==> src/rtl/vending_pkg.sv <==
// vending_pkg
// Shared definitions for the change dispenser: the controller state
// encoding, the coin code driven on o_coin, and the value of each coin
// in 5-cent units.
package vending_pkg;

  typedef enum logic [2:0] {
    IDLE   = 3'd0,
    CHECK  = 3'd1,
    VEND   = 3'd2,
    CHANGE = 3'd3,
    DONE   = 3'd4
  } state_e;

  typedef enum logic [1:0] {
    COIN_NONE    = 2'b00,
    COIN_NICKEL  = 2'b01,
    COIN_DIME    = 2'b10,
    COIN_QUARTER = 2'b11
  } coin_e;

  localparam int NICKEL  = 1;
  localparam int DIME    = 2;
  localparam int QUARTER = 5;

endpackage

==> src/rtl/coin_select.sv <==
// coin_select
// Purely combinational greedy coin picker: given the change still owed,
// returns the largest coin that does not exceed it, plus that coin's
// value so the caller can subtract it.
//
// Ports
//   remain : change still owed, 5-cent units
//   coin   : coin code (COIN_NONE when remain is zero)
//   value  : value of the chosen coin, 5-cent units (0 for COIN_NONE)
module coin_select
  import vending_pkg::*;
#(
  parameter int W = 4
) (
  input  logic [W-1:0] remain,
  output coin_e        coin,
  output logic [W-1:0] value
);

  // Widths of at least 3 bits are needed to represent a quarter (5).
  always_comb begin
    coin  = COIN_NONE;
    value = '0;
    if (remain >= W'(QUARTER)) begin
      coin  = COIN_QUARTER;
      value = W'(QUARTER);
    end else if (remain >= W'(DIME)) begin
      coin  = COIN_DIME;
      value = W'(DIME);
    end else if (remain >= W'(NICKEL)) begin
      coin  = COIN_NICKEL;
      value = W'(NICKEL);
    end
  end

endmodule

==> src/rtl/change_dispenser.sv <==
// change_dispenser
// Vending transaction controller. On a start request it latches the credit,
// price and cancel flag, decides in one cycle whether to refund, reject or
// vend, hands out the item with a valid/ack handshake and then pays the
// change greedily one coin at a time with a second valid/ack handshake.
//
// Ports
//   i_clk, i_rst_n          : clock, asynchronous active-low reset
//   i_start                 : transaction request (only honoured in IDLE)
//   i_credit, i_price       : credit inserted and item price, 5-cent units
//   i_cancel                : refund everything, no item
//   o_busy                  : controller is not idle
//   o_item_valid/i_item_ack : item release handshake
//   o_coin_valid/o_coin/i_coin_ack : change coin handshake
//   o_remain                : change still owed
//   o_done                  : one-cycle pulse at end of a transaction
//   o_short                 : one-cycle pulse when credit is below price
module change_dispenser
  import vending_pkg::*;
#(
  parameter int CREDIT_W = 4
) (
  input  logic                i_clk,
  input  logic                i_rst_n,
  input  logic                i_start,
  input  logic [CREDIT_W-1:0] i_credit,
  input  logic [CREDIT_W-1:0] i_price,
  input  logic                i_cancel,
  output logic                o_busy,
  output logic                o_item_valid,
  input  logic                i_item_ack,
  output logic                o_coin_valid,
  output logic [1:0]          o_coin,
  input  logic                i_coin_ack,
  output logic [CREDIT_W-1:0] o_remain,
  output logic                o_done,
  output logic                o_short
);

  state_e              state_q, state_d;
  logic [CREDIT_W-1:0] credit_q, credit_d;
  logic [CREDIT_W-1:0] price_q, price_d;
  logic                cancel_q, cancel_d;
  logic [CREDIT_W-1:0] remain_q, remain_d;

  coin_e               sel_coin;
  logic [CREDIT_W-1:0] sel_value;

  coin_select #(.W(CREDIT_W)) u_coin_select (
    .remain (remain_q),
    .coin   (sel_coin),
    .value  (sel_value)
  );

  always_ff @(posedge i_clk or negedge i_rst_n) begin
    if (!i_rst_n) begin
      state_q  <= IDLE;
      credit_q <= '0;
      price_q  <= '0;
      cancel_q <= 1'b0;
      remain_q <= '0;
    end else begin
      state_q  <= state_d;
      credit_q <= credit_d;
      price_q  <= price_d;
      cancel_q <= cancel_d;
      remain_q <= remain_d;
    end
  end

  // All outputs are decoded from registered state, so an asynchronous reset
  // withdraws any pending item or coin request at once.
  always_comb begin
    state_d      = state_q;
    credit_d     = credit_q;
    price_d      = price_q;
    cancel_d     = cancel_q;
    remain_d     = remain_q;
    o_busy       = (state_q != IDLE);
    o_item_valid = 1'b0;
    o_coin_valid = 1'b0;
    o_coin       = COIN_NONE;
    o_done       = 1'b0;
    o_short      = 1'b0;

    case (state_q)
      IDLE: begin
        if (i_start) begin
          credit_d = i_credit;
          price_d  = i_price;
          cancel_d = i_cancel;
          remain_d = '0;
          state_d  = CHECK;
        end
      end

      // Cancel wins over the price check; the compare guards the subtraction.
      CHECK: begin
        if (cancel_q) begin
          remain_d = credit_q;
          state_d  = CHANGE;
        end else if (credit_q < price_q) begin
          o_short  = 1'b1;
          remain_d = '0;
          state_d  = IDLE;
        end else begin
          remain_d = credit_q - price_q;
          state_d  = VEND;
        end
      end

      VEND: begin
        o_item_valid = 1'b1;
        if (i_item_ack) begin
          state_d = (remain_q != '0) ? CHANGE : DONE;
        end
      end

      // Leaving straight to DONE on the last ack avoids an idle cycle with
      // nothing presented; a zero refund falls through the first branch.
      CHANGE: begin
        if (remain_q == '0) begin
          state_d = DONE;
        end else begin
          o_coin_valid = 1'b1;
          o_coin       = sel_coin;
          if (i_coin_ack) begin
            remain_d = remain_q - sel_value;
            if (remain_d == '0) begin
              state_d = DONE;
            end
          end
        end
      end

      DONE: begin
        o_done  = 1'b1;
        state_d = IDLE;
      end

      default: begin
        state_d = IDLE;
      end
    endcase
  end

  assign o_remain = remain_q;

endmodule

==> config.mk <==
export PLATFORM = ihp-sg13g2
export DESIGN_NAME = change_dispenser
export DESIGN_NICKNAME = d
export VERILOG_FILES = /design/src/rtl/vending_pkg.sv /design/src/rtl/coin_select.sv /design/src/rtl/change_dispenser.sv
export SDC_FILE = /design/constraint.sdc
export NUM_CORES = 1
export LEC_CHECK = 0
export ABC_AREA = 1
export BUFFER_PORTS_ARGS = -buffer_cell sg13g2_buf_2
export CORE_MARGIN = 20
export CORE_UTILIZATION = 30
export CTS_CLUSTER_DIAMETER = 80
export CTS_CLUSTER_SIZE = 4
export DETAILED_ROUTE_END_ITERATION = 8
export PLACE_DENSITY = 0.57
export SETUP_SLACK_MARGIN = 0.3
export SLEW_MARGIN = 20
export SYNTH_ARGS = -nofsm -noshare
export SYNTH_HDL_FRONTEND = slang
export SYNTH_SLANG_ARGS = --single-unit
==> constraint.sdc <==
create_clock -name i_clk -period 0.9 [get_ports i_clk]
set_input_delay 0.09 -clock i_clk [delete_from_list [all_inputs] [get_ports i_clk]]
set_output_delay 0.09 -clock i_clk [all_outputs]
set_load 0.02 [all_outputs]
==> results of run 1 <==
how the worst max path moves through the flow:
stage                      startpoint          end  depth (start not counted)
after floorplan            state_q[1]  o_remain[1]                          9
after global placement     state_q[0]  o_remain[1]                          9
after detailed placement   state_q[0]  o_remain[3]                          9
after CTS                 credit_q[0]      o_short                         10
after global routing      credit_q[1]      o_short                         10
final                     credit_q[1]      o_short                         10
power by group through the flow:
stage / registers (W) / logic, W / clock network [W]
after global placement: 0.00164 / 0.00223 / 0
after detailed placement: 0.00165 / 0.00227 / 0
after CTS: 0.00166 / 0.00305 / 0.000412
after floorplan: 0.00171 / 0.00139 / 0
after global routing: 0.00172 / 0.00364 / 0.000448
final: 0.00169 / 0.00333 / 0.000406
sequential cells by signal (all words and copies together), names as in the netlist:
name and flops:
price_q 4, credit_q 4, o_remain 4, state_q 3, cancel_q 1
Yosys cell counts (2+ instances only):
| cell type | instances | area (um2) |
|---|---|---|
| nor2_1 | 25 | 181 |
| inv_1 | 17 | 92.5 |
| dfrbpq_1 | 16 | 784 |
| a21oi_1 | 15 | 136 |
| nand2_1 | 11 | 79.8 |
| a21oi_2 | 5 | 72.6 |
| mux2_1 | 4 | 72.6 |
| nand3_1 | 4 | 36.3 |
| nor2_2 | 4 | 43.5 |
| nor2b_1 | 4 | 36.3 |
| nor3_1 | 4 | 36.3 |
| inv_2 | 3 | 21.8 |
| inv_4 | 3 | 32.7 |
| nand2b_1 | 3 | 27.2 |
| nor3_2 | 3 | 49.0 |
| o21ai_1 | 3 | 27.2 |
| and2_1 | 2 | 18.1 |
| nand3b_1 | 2 | 25.4 |
| nor2b_2 | 2 | 25.4 |
| xnor2_1 | 2 | 29.0 |
logic make-up (layout without fill, tap and decap cells):
| group | Yosys count | count (layout) | synth area share |
|---|---|---|---|
| DFF | 16 | 16 | 0.417 |
| buffers and inverters | 24 | 120 | 0.0820 |
| xor gates and xnor gates | 2 | 2 | 0.0154 |
| AOI/OAI and AO/OA | 23 | 23 | 0.125 |
| muxes | 4 | 4 | 0.0386 |
| and+or+nand+nor | 68 | 68 | 0.322 |
final cells by class:
type,count,area (um2)
repair buffers,89,1060
fillers,362,2750
inverters,23,160
clock buffers,8,94.3
flip-flops and latches,16,804
multi-input cells,97,1080
what timing repair did:
action,4_1_cts,5_1_grt
setup endpoints to repair,26,27
pin swaps,11,10
gates resized for setup,40,20
setup buffers,13,7
metal layers:
layer | up-vias | global-route usage
Metal5 | - | 0
Metal4 | 0 | 0
Metal3 | 2 | 0.0714
Metal2 | 464 | 0.105
Metal1 | 650 | -
critical path, delay by kind of cell, from the launching register on:
| kind | cells | cell delay, ns |
|---|---|---|
| flops | 1 | 0.17 |
| simple gates | 7 | 0.42 |
| buf+inv | 2 | 0.14 |
| compound gates | 1 | 0.09 |
stage by stage:
stage | setup TNS [ns] | hold WS, ns | util | area (um2) | cells
floorplan | -0.139 | 0.187 | - | 1970 | 137
global placement | -0.577 | 0.261 | 0.422 | 2510 | 205
detailed placement | -0.692 | 0.266 | 0.422 | 2510 | 205
CTS | -1.16 | 0.0717 | 0.510 | 3030 | 226
global route | -2.60 | 0.0706 | 0.537 | 3200 | 233
finish | -1.37 | 0.0756 | 0.537 | 3200 | 233
==> flow_summary.toml, run 1 <==
[floorplan]
die_area_mm2 = 0.0142
design.portCount = 25
core_mm2 = 0.00595
die_y_um = 119
tap-cell-count = 0
num_rows = 20
die_w_um = 119
initial_core_util = 0.316

[flow_run]
max-cap-violations = 0

[drt]
drt_iter0_drc = 44
top_layer = "Metal4"
wirelength_metal2_um = 2360
viasPerCell = 4.79
wirelength_um = 4130
wl_metal4_um = 6
drc_errors = 0
num_vias = 1116
ant_nets = 0
dr.pass1.iters = 3
wl_per_cell_um = 17.7
dr_wl_metal3_um = 1760

[clocking]
path_clk_slew_ns = 0.04
cts_tree = "built"
insertion_delay_ns = 0.18
cts_sinks = 16
cts_buffer_depth = 2
cts_buffers = 5
h-tree-depth = 2
postCtsHoldBufs = 0
clockRootBuffer = "buf_4"

[final_layout]
final_common_cell = "buf_1"
final_cell_mix = "51 x buf_1, 22 x buf_2, 18 x nor2_2, 16 x buf_8, 12 x inv_1"
syn2layout_area_growth_pct = 69.9
drive_above_1_share = 0.494
fin_nets = 246
n_antenna_cell = 0

[pwr]
peakVddDrop_mv = 9.99
p_leak_nw = 197
power.total_w = 0.00542
p_int_w = 0.00358
power_density_mw_per_mm2 = 1700
seqPwrFrac = 0.311
p_switching_w = 0.00184
p_sw_frac = 0.339
power_frac_comb = 0.614
pwr-share-clk = 0.075

[timing]
setup_slack_ns = -0.190
period_share = 1.21
drv_fanout = 0
tightest_slew_ns = 0.242
rsz0062_at_grt = "true"
finalClockSkew_ns = 0.00548
setup_violations = 19
period_needed_ns = 1.09
hold_viol = 0
slew_violations = 0
timing.fmax_mhz = 918
max_slew_margin = 0.903

[run_status]
status = "finished, violations left"
violations = "negative setup slack"

[global_routing]
grt_max_degree = 9
grt_pass1_wl_um = 6780
grt-ovfl-total = 0
grt_use_total = 0.0431
antenna_found_initial = 0
grt_pass1_vias = 1188

[worst_setup_path]
r2r_cells = 9
r2r_end = "o_remain[2]"
cp_slowest_cell = "dfrbpq_1"
crit_chain = "inv_2, nand2_2, a21oi_2, nor2b_2, nor2b_2, nor2b_2, nor2b_2, nand2_2, nor2_2, buf_8"
crit_path_max_incr_delay_ns = 0.17
reg2reg_slack_ns = -0.16
critPathKind = "reg2out"
worstPathRequired_ns = 0.81
critPathCaptureType = "output pin"
cp_max_fo = 4
crit_top_cell = "nor2b_2"
crit_path_start_kind = "register"
worstPathArrival_ns = 1.00
timing.rr.start = "credit_q[2]"

[logic_synthesis]
synth_area_mm2 = 0.00188
yosysWarnings = 1
synth.distinct_cells = 25
ys.flop_type = "dfrbpq_1"
syn_nets = 151
ys_seq_elements = 16
netlist_instances = 137
yosysSeqAreaShare = 0.417
syn_avg_cell_area_um2 = 13.7

[hold_path]
min_path_type = "in2async"

[placed_design]
post-dp-hpwl_um = 3110
place_ws_ns = -0.102
portBuffers = 24
gp_congestion = 0.485
No activity file was read; power rests on OpenSTA's default activity.
==> inputs of run 2 (changes only) <==
--- a/config.mk
+++ b/config.mk
@@ -8,11 +8,11 @@
 export ABC_AREA = 1
 export BUFFER_PORTS_ARGS = -buffer_cell sg13g2_buf_2
 export CORE_MARGIN = 20
-export CORE_UTILIZATION = 30
+export CORE_UTILIZATION = 40
 export CTS_CLUSTER_DIAMETER = 80
 export CTS_CLUSTER_SIZE = 4
 export DETAILED_ROUTE_END_ITERATION = 8
-export PLACE_DENSITY = 0.57
+export PLACE_DENSITY = 0.7
 export SETUP_SLACK_MARGIN = 0.3
 export SLEW_MARGIN = 20
 export SYNTH_ARGS = -nofsm -noshare
==> flow_summary.toml, run 2 (same netlist as run 1, synthesis figures left out) <==
[floorplan]
die_area_mm2 = 0.0118
design.portCount = 25
tap-cell-count = 0
initial_core_util = 0.430
die_w_um = 109
num_rows = 17
core_mm2 = 0.00438
die_y_um = 109

[pwr]
pwr-share-clk = 0.053
seqPwrFrac = 0.303
peakVddDrop_mv = 11.7
p_int_w = 0.00360
p_switching_w = 0.00197
p_sw_frac = 0.354
power_frac_comb = 0.645
p_leak_nw = 104
power_density_mw_per_mm2 = 1720

[global_routing]
grt_max_degree = 9
antenna_found_initial = 0
grt_pass1_wl_um = 7210
grt-ovfl-total = 0
grt_pass1_vias = 1250
grt_use_total = 0.0536

[flow_run]
max-cap-violations = 0

[worst_setup_path]
reg2reg_slack_ns = -0.22
r2r_cells = 10
worstPathRequired_ns = 0.81
worstPathArrival_ns = 1.06
critPathKind = "reg2out"
r2r_end = "o_remain[3]"
crit_path_start_kind = "register"
critPathCaptureType = "output pin"
crit_start = "credit_q[0]"
cp_max_fo = 2
timing.rr.start = "credit_q[2]"

[final_layout]
syn2layout_area_growth_pct = 72.0
fin_nets = 252
n_antenna_cell = 0
final_cell_mix = "54 x buf_1, 28 x buf_2, 17 x nor2_2, 17 x buf_8, 15 x inv_1"
final_cells = 238
final_common_cell = "buf_1"
drive_above_1_share = 0.483

[timing]
setup_violations = 21
max_slew_margin = 0.905
timing.fmax_mhz = 871
finalClockSkew_ns = 0.00732
tightest_slew_ns = 0.238
setup_slack_ns = -0.249
period_needed_ns = 1.15
period_share = 1.28
hold_viol = 0
slew_violations = 0
rsz0062_at_grt = "true"
drv_fanout = 0
setup_tns_ns = -2.79

[drt]
dr.pass1.iters = 4
num_vias = 1215
drt_iter0_drc = 36
viasPerCell = 5.11
wl_per_cell_um = 20.1
wirelength_um = 4780
drc_errors = 0
ant_nets = 0

[clocking]
postCtsHoldBufs = 0
h-tree-depth = 2
cts_buffer_depth = 2
path_clk_slew_ns = 0.06
cts_tree = "built"
clockRootBuffer = "buf_2"
cts_buffers = 5
cts_sinks = 16
insertion_delay_ns = 0.18

[placed_design]
portBuffers = 24
dp_cells = 205
post-dp-hpwl_um = 3310
gp_congestion = 0.495

[run_status]
status = "finished, violations left"
violations = "negative setup slack"

[hold_path]
min_path_cells = 3
min_path_type = "in2reg"
whs_endpoint = "price_q[3]"
hold_path_startpoint = "i_price[3]"
## run 2: cell types whose count changed in the layout (fill, tap and decap cells not counted), sizes merged
cell	previous run	this run
buf	97	102
## run 2: routing by layer
| layer | up-vias | wire, um | track usage |
|---|---|---|---|
| Metal2 | 522 | 2800 | 0.144 |
| Metal4 | 0 | 205 | 0 |
| Metal3 | 40 | 1780 | 0.0792 |
| Metal1 | 653 | - | - |
| Metal5 | - | 0 | 0 |
## run 2: repair_timing
action	CTS	global route
gates resized for setup	37	30
setup buffers	18	8
setup endpoints to repair	27	27
pin swaps	15	10
## run 2: cell type report
| cell class | count | area (um2) |
|---|---|---|
| Clock buffer | 7 | 59.9 |
| Fill cell | 194 | 1140 |
| Inverter | 23 | 161 |
| Multi-Input combinational cell | 97 | 1090 |
| Sequential cell | 16 | 806 |
| Timing Repair Buffer | 95 | 1120 |
## run 2: worst max-delay path by stage
stage | end | slack [ns] | cells past startpoint
final | o_short | -0.25 | 10
after global routing | o_short | -0.35 | 10
after CTS | o_short | -0.24 | 10
after detailed placement | o_remain[3] | -0.1 | 9
after global placement | o_remain[3] | -0.06 | 9
after floorplan | o_remain[1] | -0.03 | 9
## run 2: stage by stage
| stage | instance area, um2 | worst slack, ns | utilization | hold slack, ns | power [W] |
|---|---|---|---|---|---|
| 2_1_floorplan | 1970 | -0.0255 | - | 0.187 | 0.00310 |
| 3_5_place_dp | 2500 | -0.0980 | 0.570 | 0.265 | 0.00393 |
| 3_3_place_gp | 2500 | -0.0645 | 0.570 | 0.261 | 0.00383 |
| 4_1_cts | 2990 | -0.244 | 0.682 | 0.0585 | 0.00499 |
| 6_report | 3240 | -0.249 | 0.739 | 0.0702 | 0.00558 |
| 5_1_grt | 3240 | -0.345 | 0.739 | 0.0450 | 0.00594 |
## run 2: power groups by stage
stage / clock, W / combinational (W) / sequential, W
3_5_place_dp: 0 / 0.00229 / 0.00165
3_3_place_gp: 0 / 0.00220 / 0.00163
2_1_floorplan: 0 / 0.00139 / 0.00171
5_1_grt: 0.000341 / 0.00388 / 0.00172
6_report: 0.000293 / 0.00360 / 0.00169
4_1_cts: 0.000306 / 0.00304 / 0.00164
## run 2: critical path, stage by stage (launching register included)
cell and delay [ns]:
dfrbpq_2 0.21, inv_4 0.03, nand2_2 0.06, a21oi_2 0.09, nor2b_2 0.05, nor2b_2 0.08, nor2b_2 0.05, nor2b_2 0.07
nand2_2 0.07, nor2_2 0.07, buf_8 0.09
==> inputs of run 3 (changes only) <==
--- a/config.mk
+++ b/config.mk
@@ -13,7 +13,7 @@
 export CTS_CLUSTER_SIZE = 4
 export DETAILED_ROUTE_END_ITERATION = 8
 export PLACE_DENSITY = 0.7
-export SETUP_SLACK_MARGIN = 0.3
+export SETUP_SLACK_MARGIN = 0.1
 export SLEW_MARGIN = 20
 export SYNTH_ARGS = -nofsm -noshare
 export SYNTH_HDL_FRONTEND = slang
==> flow_summary.toml, run 3 (same netlist as run 1, synthesis figures left out) <==
[run_status]
status = "finished, violations left"
violations = "negative setup slack"

[worst_setup_path]
critPathKind = "reg2out"
crit_chain = "inv_2, nand2_2, a21oi_2, nor2b_2, nor2b_2, nor2b_2, nor2b_2, nand2_2, nor2_2, buf_8"
cp_slowest_cell = "dfrbpq_1"
worstPathArrival_ns = 1.01
crit_buf_inv = 2
crit_path_start_kind = "register"
crit_path_max_incr_delay_ns = 0.18
crit_top_cell = "nor2b_2"
cp_max_fo = 4
critPathCaptureType = "output pin"
critical-path-top-delay-family = "simple AND/OR/NAND/NOR gates"
worstPathRequired_ns = 0.81

[global_routing]
grt_max_degree = 9
grt_pass1_wl_um = 7110
grt_use_total = 0.0527
grt-ovfl-total = 0
antenna_found_initial = 0
grt_pass1_vias = 1217

[placed_design]
portBuffers = 24
place_ws_ns = -0.130
post-dp-hpwl_um = 3270
gp_congestion = 0.501

[pwr]
p_leak_nw = 105
power_density_mw_per_mm2 = 1650
peakVddDrop_mv = 10.5

[drt]
dr.pass1.iters = 4
viasPerCell = 4.84
ant_nets = 0
wl_per_cell_um = 18.3
wirelength_um = 4290
drt_iter0_drc = 71
num_vias = 1138
drc_errors = 0

[timing]
slew_violations = 0
hold_viol = 0
setup_slack_ns = -0.204
timing.fmax_mhz = 906
finalClockSkew_ns = 0.0112
max_slew_margin = 0.908
period_share = 1.23
drv_fanout = 0
rsz0062_at_grt = "true"
period_needed_ns = 1.10
setup_violations = 21
tightest_slew_ns = 0.230

[floorplan]
design.portCount = 25
die_y_um = 109
die_area_mm2 = 0.0118
tap-cell-count = 0
num_rows = 17
core_mm2 = 0.00438
die_w_um = 109
initial_core_util = 0.430

[final_layout]
drive_above_1_share = 0.434
fin_nets = 249
final_cell_mix = "58 x buf_1, 30 x buf_2, 15 x inv_1, 15 x nor2_2, 14 x nor2_1"
n_antenna_cell = 0
syn2layout_area_growth_pct = 58.1
final_common_cell = "buf_1"
fin_util = 0.679

[clocking]
insertion_delay_ns = 0.19
cts_sinks = 16
cts_buffers = 5
cts_buffer_depth = 2
path_clk_slew_ns = 0.06
h-tree-depth = 2
clockRootBuffer = "buf_2"
cts_tree = "built"

[hold_path]
min_path_type = "in2async"

[flow_run]
max-cap-violations = 0
[run 3: path summary, 6_finish.rpt]
kind | startpoint | endpoint | slack (ns) | depth (start not counted)
setup reg to reg | credit_q[2] | o_remain[2] | -0.16 | 8
max in group asynchronous | i_rst_n | o_remain[3] | 0.53 | 2
hold / removal | i_rst_n | cancel_q | 0.07 | 1
hold reg to reg | price_q[3] | price_q[3] | 0.32 | 2
min in group i_clk | i_cancel | cancel_q | 0.07 | 3
setup / recovery | credit_q[1] | o_short | -0.20 | 10
[run 3: per-stage QoR]
step / hold WS, ns / power [W] / TNS (ns) / cells / area [um2]
2_1_floorplan: 0.187 / 0.00307 / -0.139 / 137 / 1940
5_1_grt: 0.0544 / 0.00529 / -3.10 / 235 / 2970
6_report: 0.0652 / 0.00492 / -1.71 / 235 / 2970
3_3_place_gp: 0.263 / 0.00384 / -0.595 / 206 / 2500
3_5_place_dp: 0.265 / 0.00394 / -0.913 / 206 / 2500
4_1_cts: 0.0664 / 0.00476 / -1.64 / 229 / 2890
[run 3: what timing repair did]
item | in CTS | in global routing
pin swaps | 9 | 10
setup buffers | 16 | 6
hold buffers | 0 | 0
gates resized for setup | 31 | 10
setup endpoints to repair | 23 | 23
hold endpoints to repair | 0 | 0
[run 3: layout make-up]
class | count | area [um2]
fill | 248 | 1410
multi-input combinational | 97 | 1080
timing repair buffer | 92 | 884
sequential | 16 | 798
inverter | 23 | 154
clock buffer | 7 | 59.9
[run 3: metal layers]
layer   global-route usage  routed length, um
Metal2               0.148               2550
Metal3              0.0729               1640
Metal4                   0                 99
Metal5                   0                  0
[run 3: worst register-to-register path: stages (launching register included)]
cell and delay (ns):
dfrbpq_1 0.20, xnor2_1 0.10, nor2b_2 0.14, nor2b_2 0.04, nor2b_2 0.07, buf_1 0.08, nand2b_1 0.09, nand3_1 0.12
a21oi_2 0.08
[run 3: where the power goes]
| group | internal [W] | switching, W | total, W |
|---|---|---|---|
| clock | 0.000135 | 0.000160 | 0.000295 |
| combinational | 0.00151 | 0.00147 | 0.00298 |
| sequential | 0.00147 | 0.000172 | 0.00165 |
| total | 0.00312 | 0.00180 | 0.00492 |
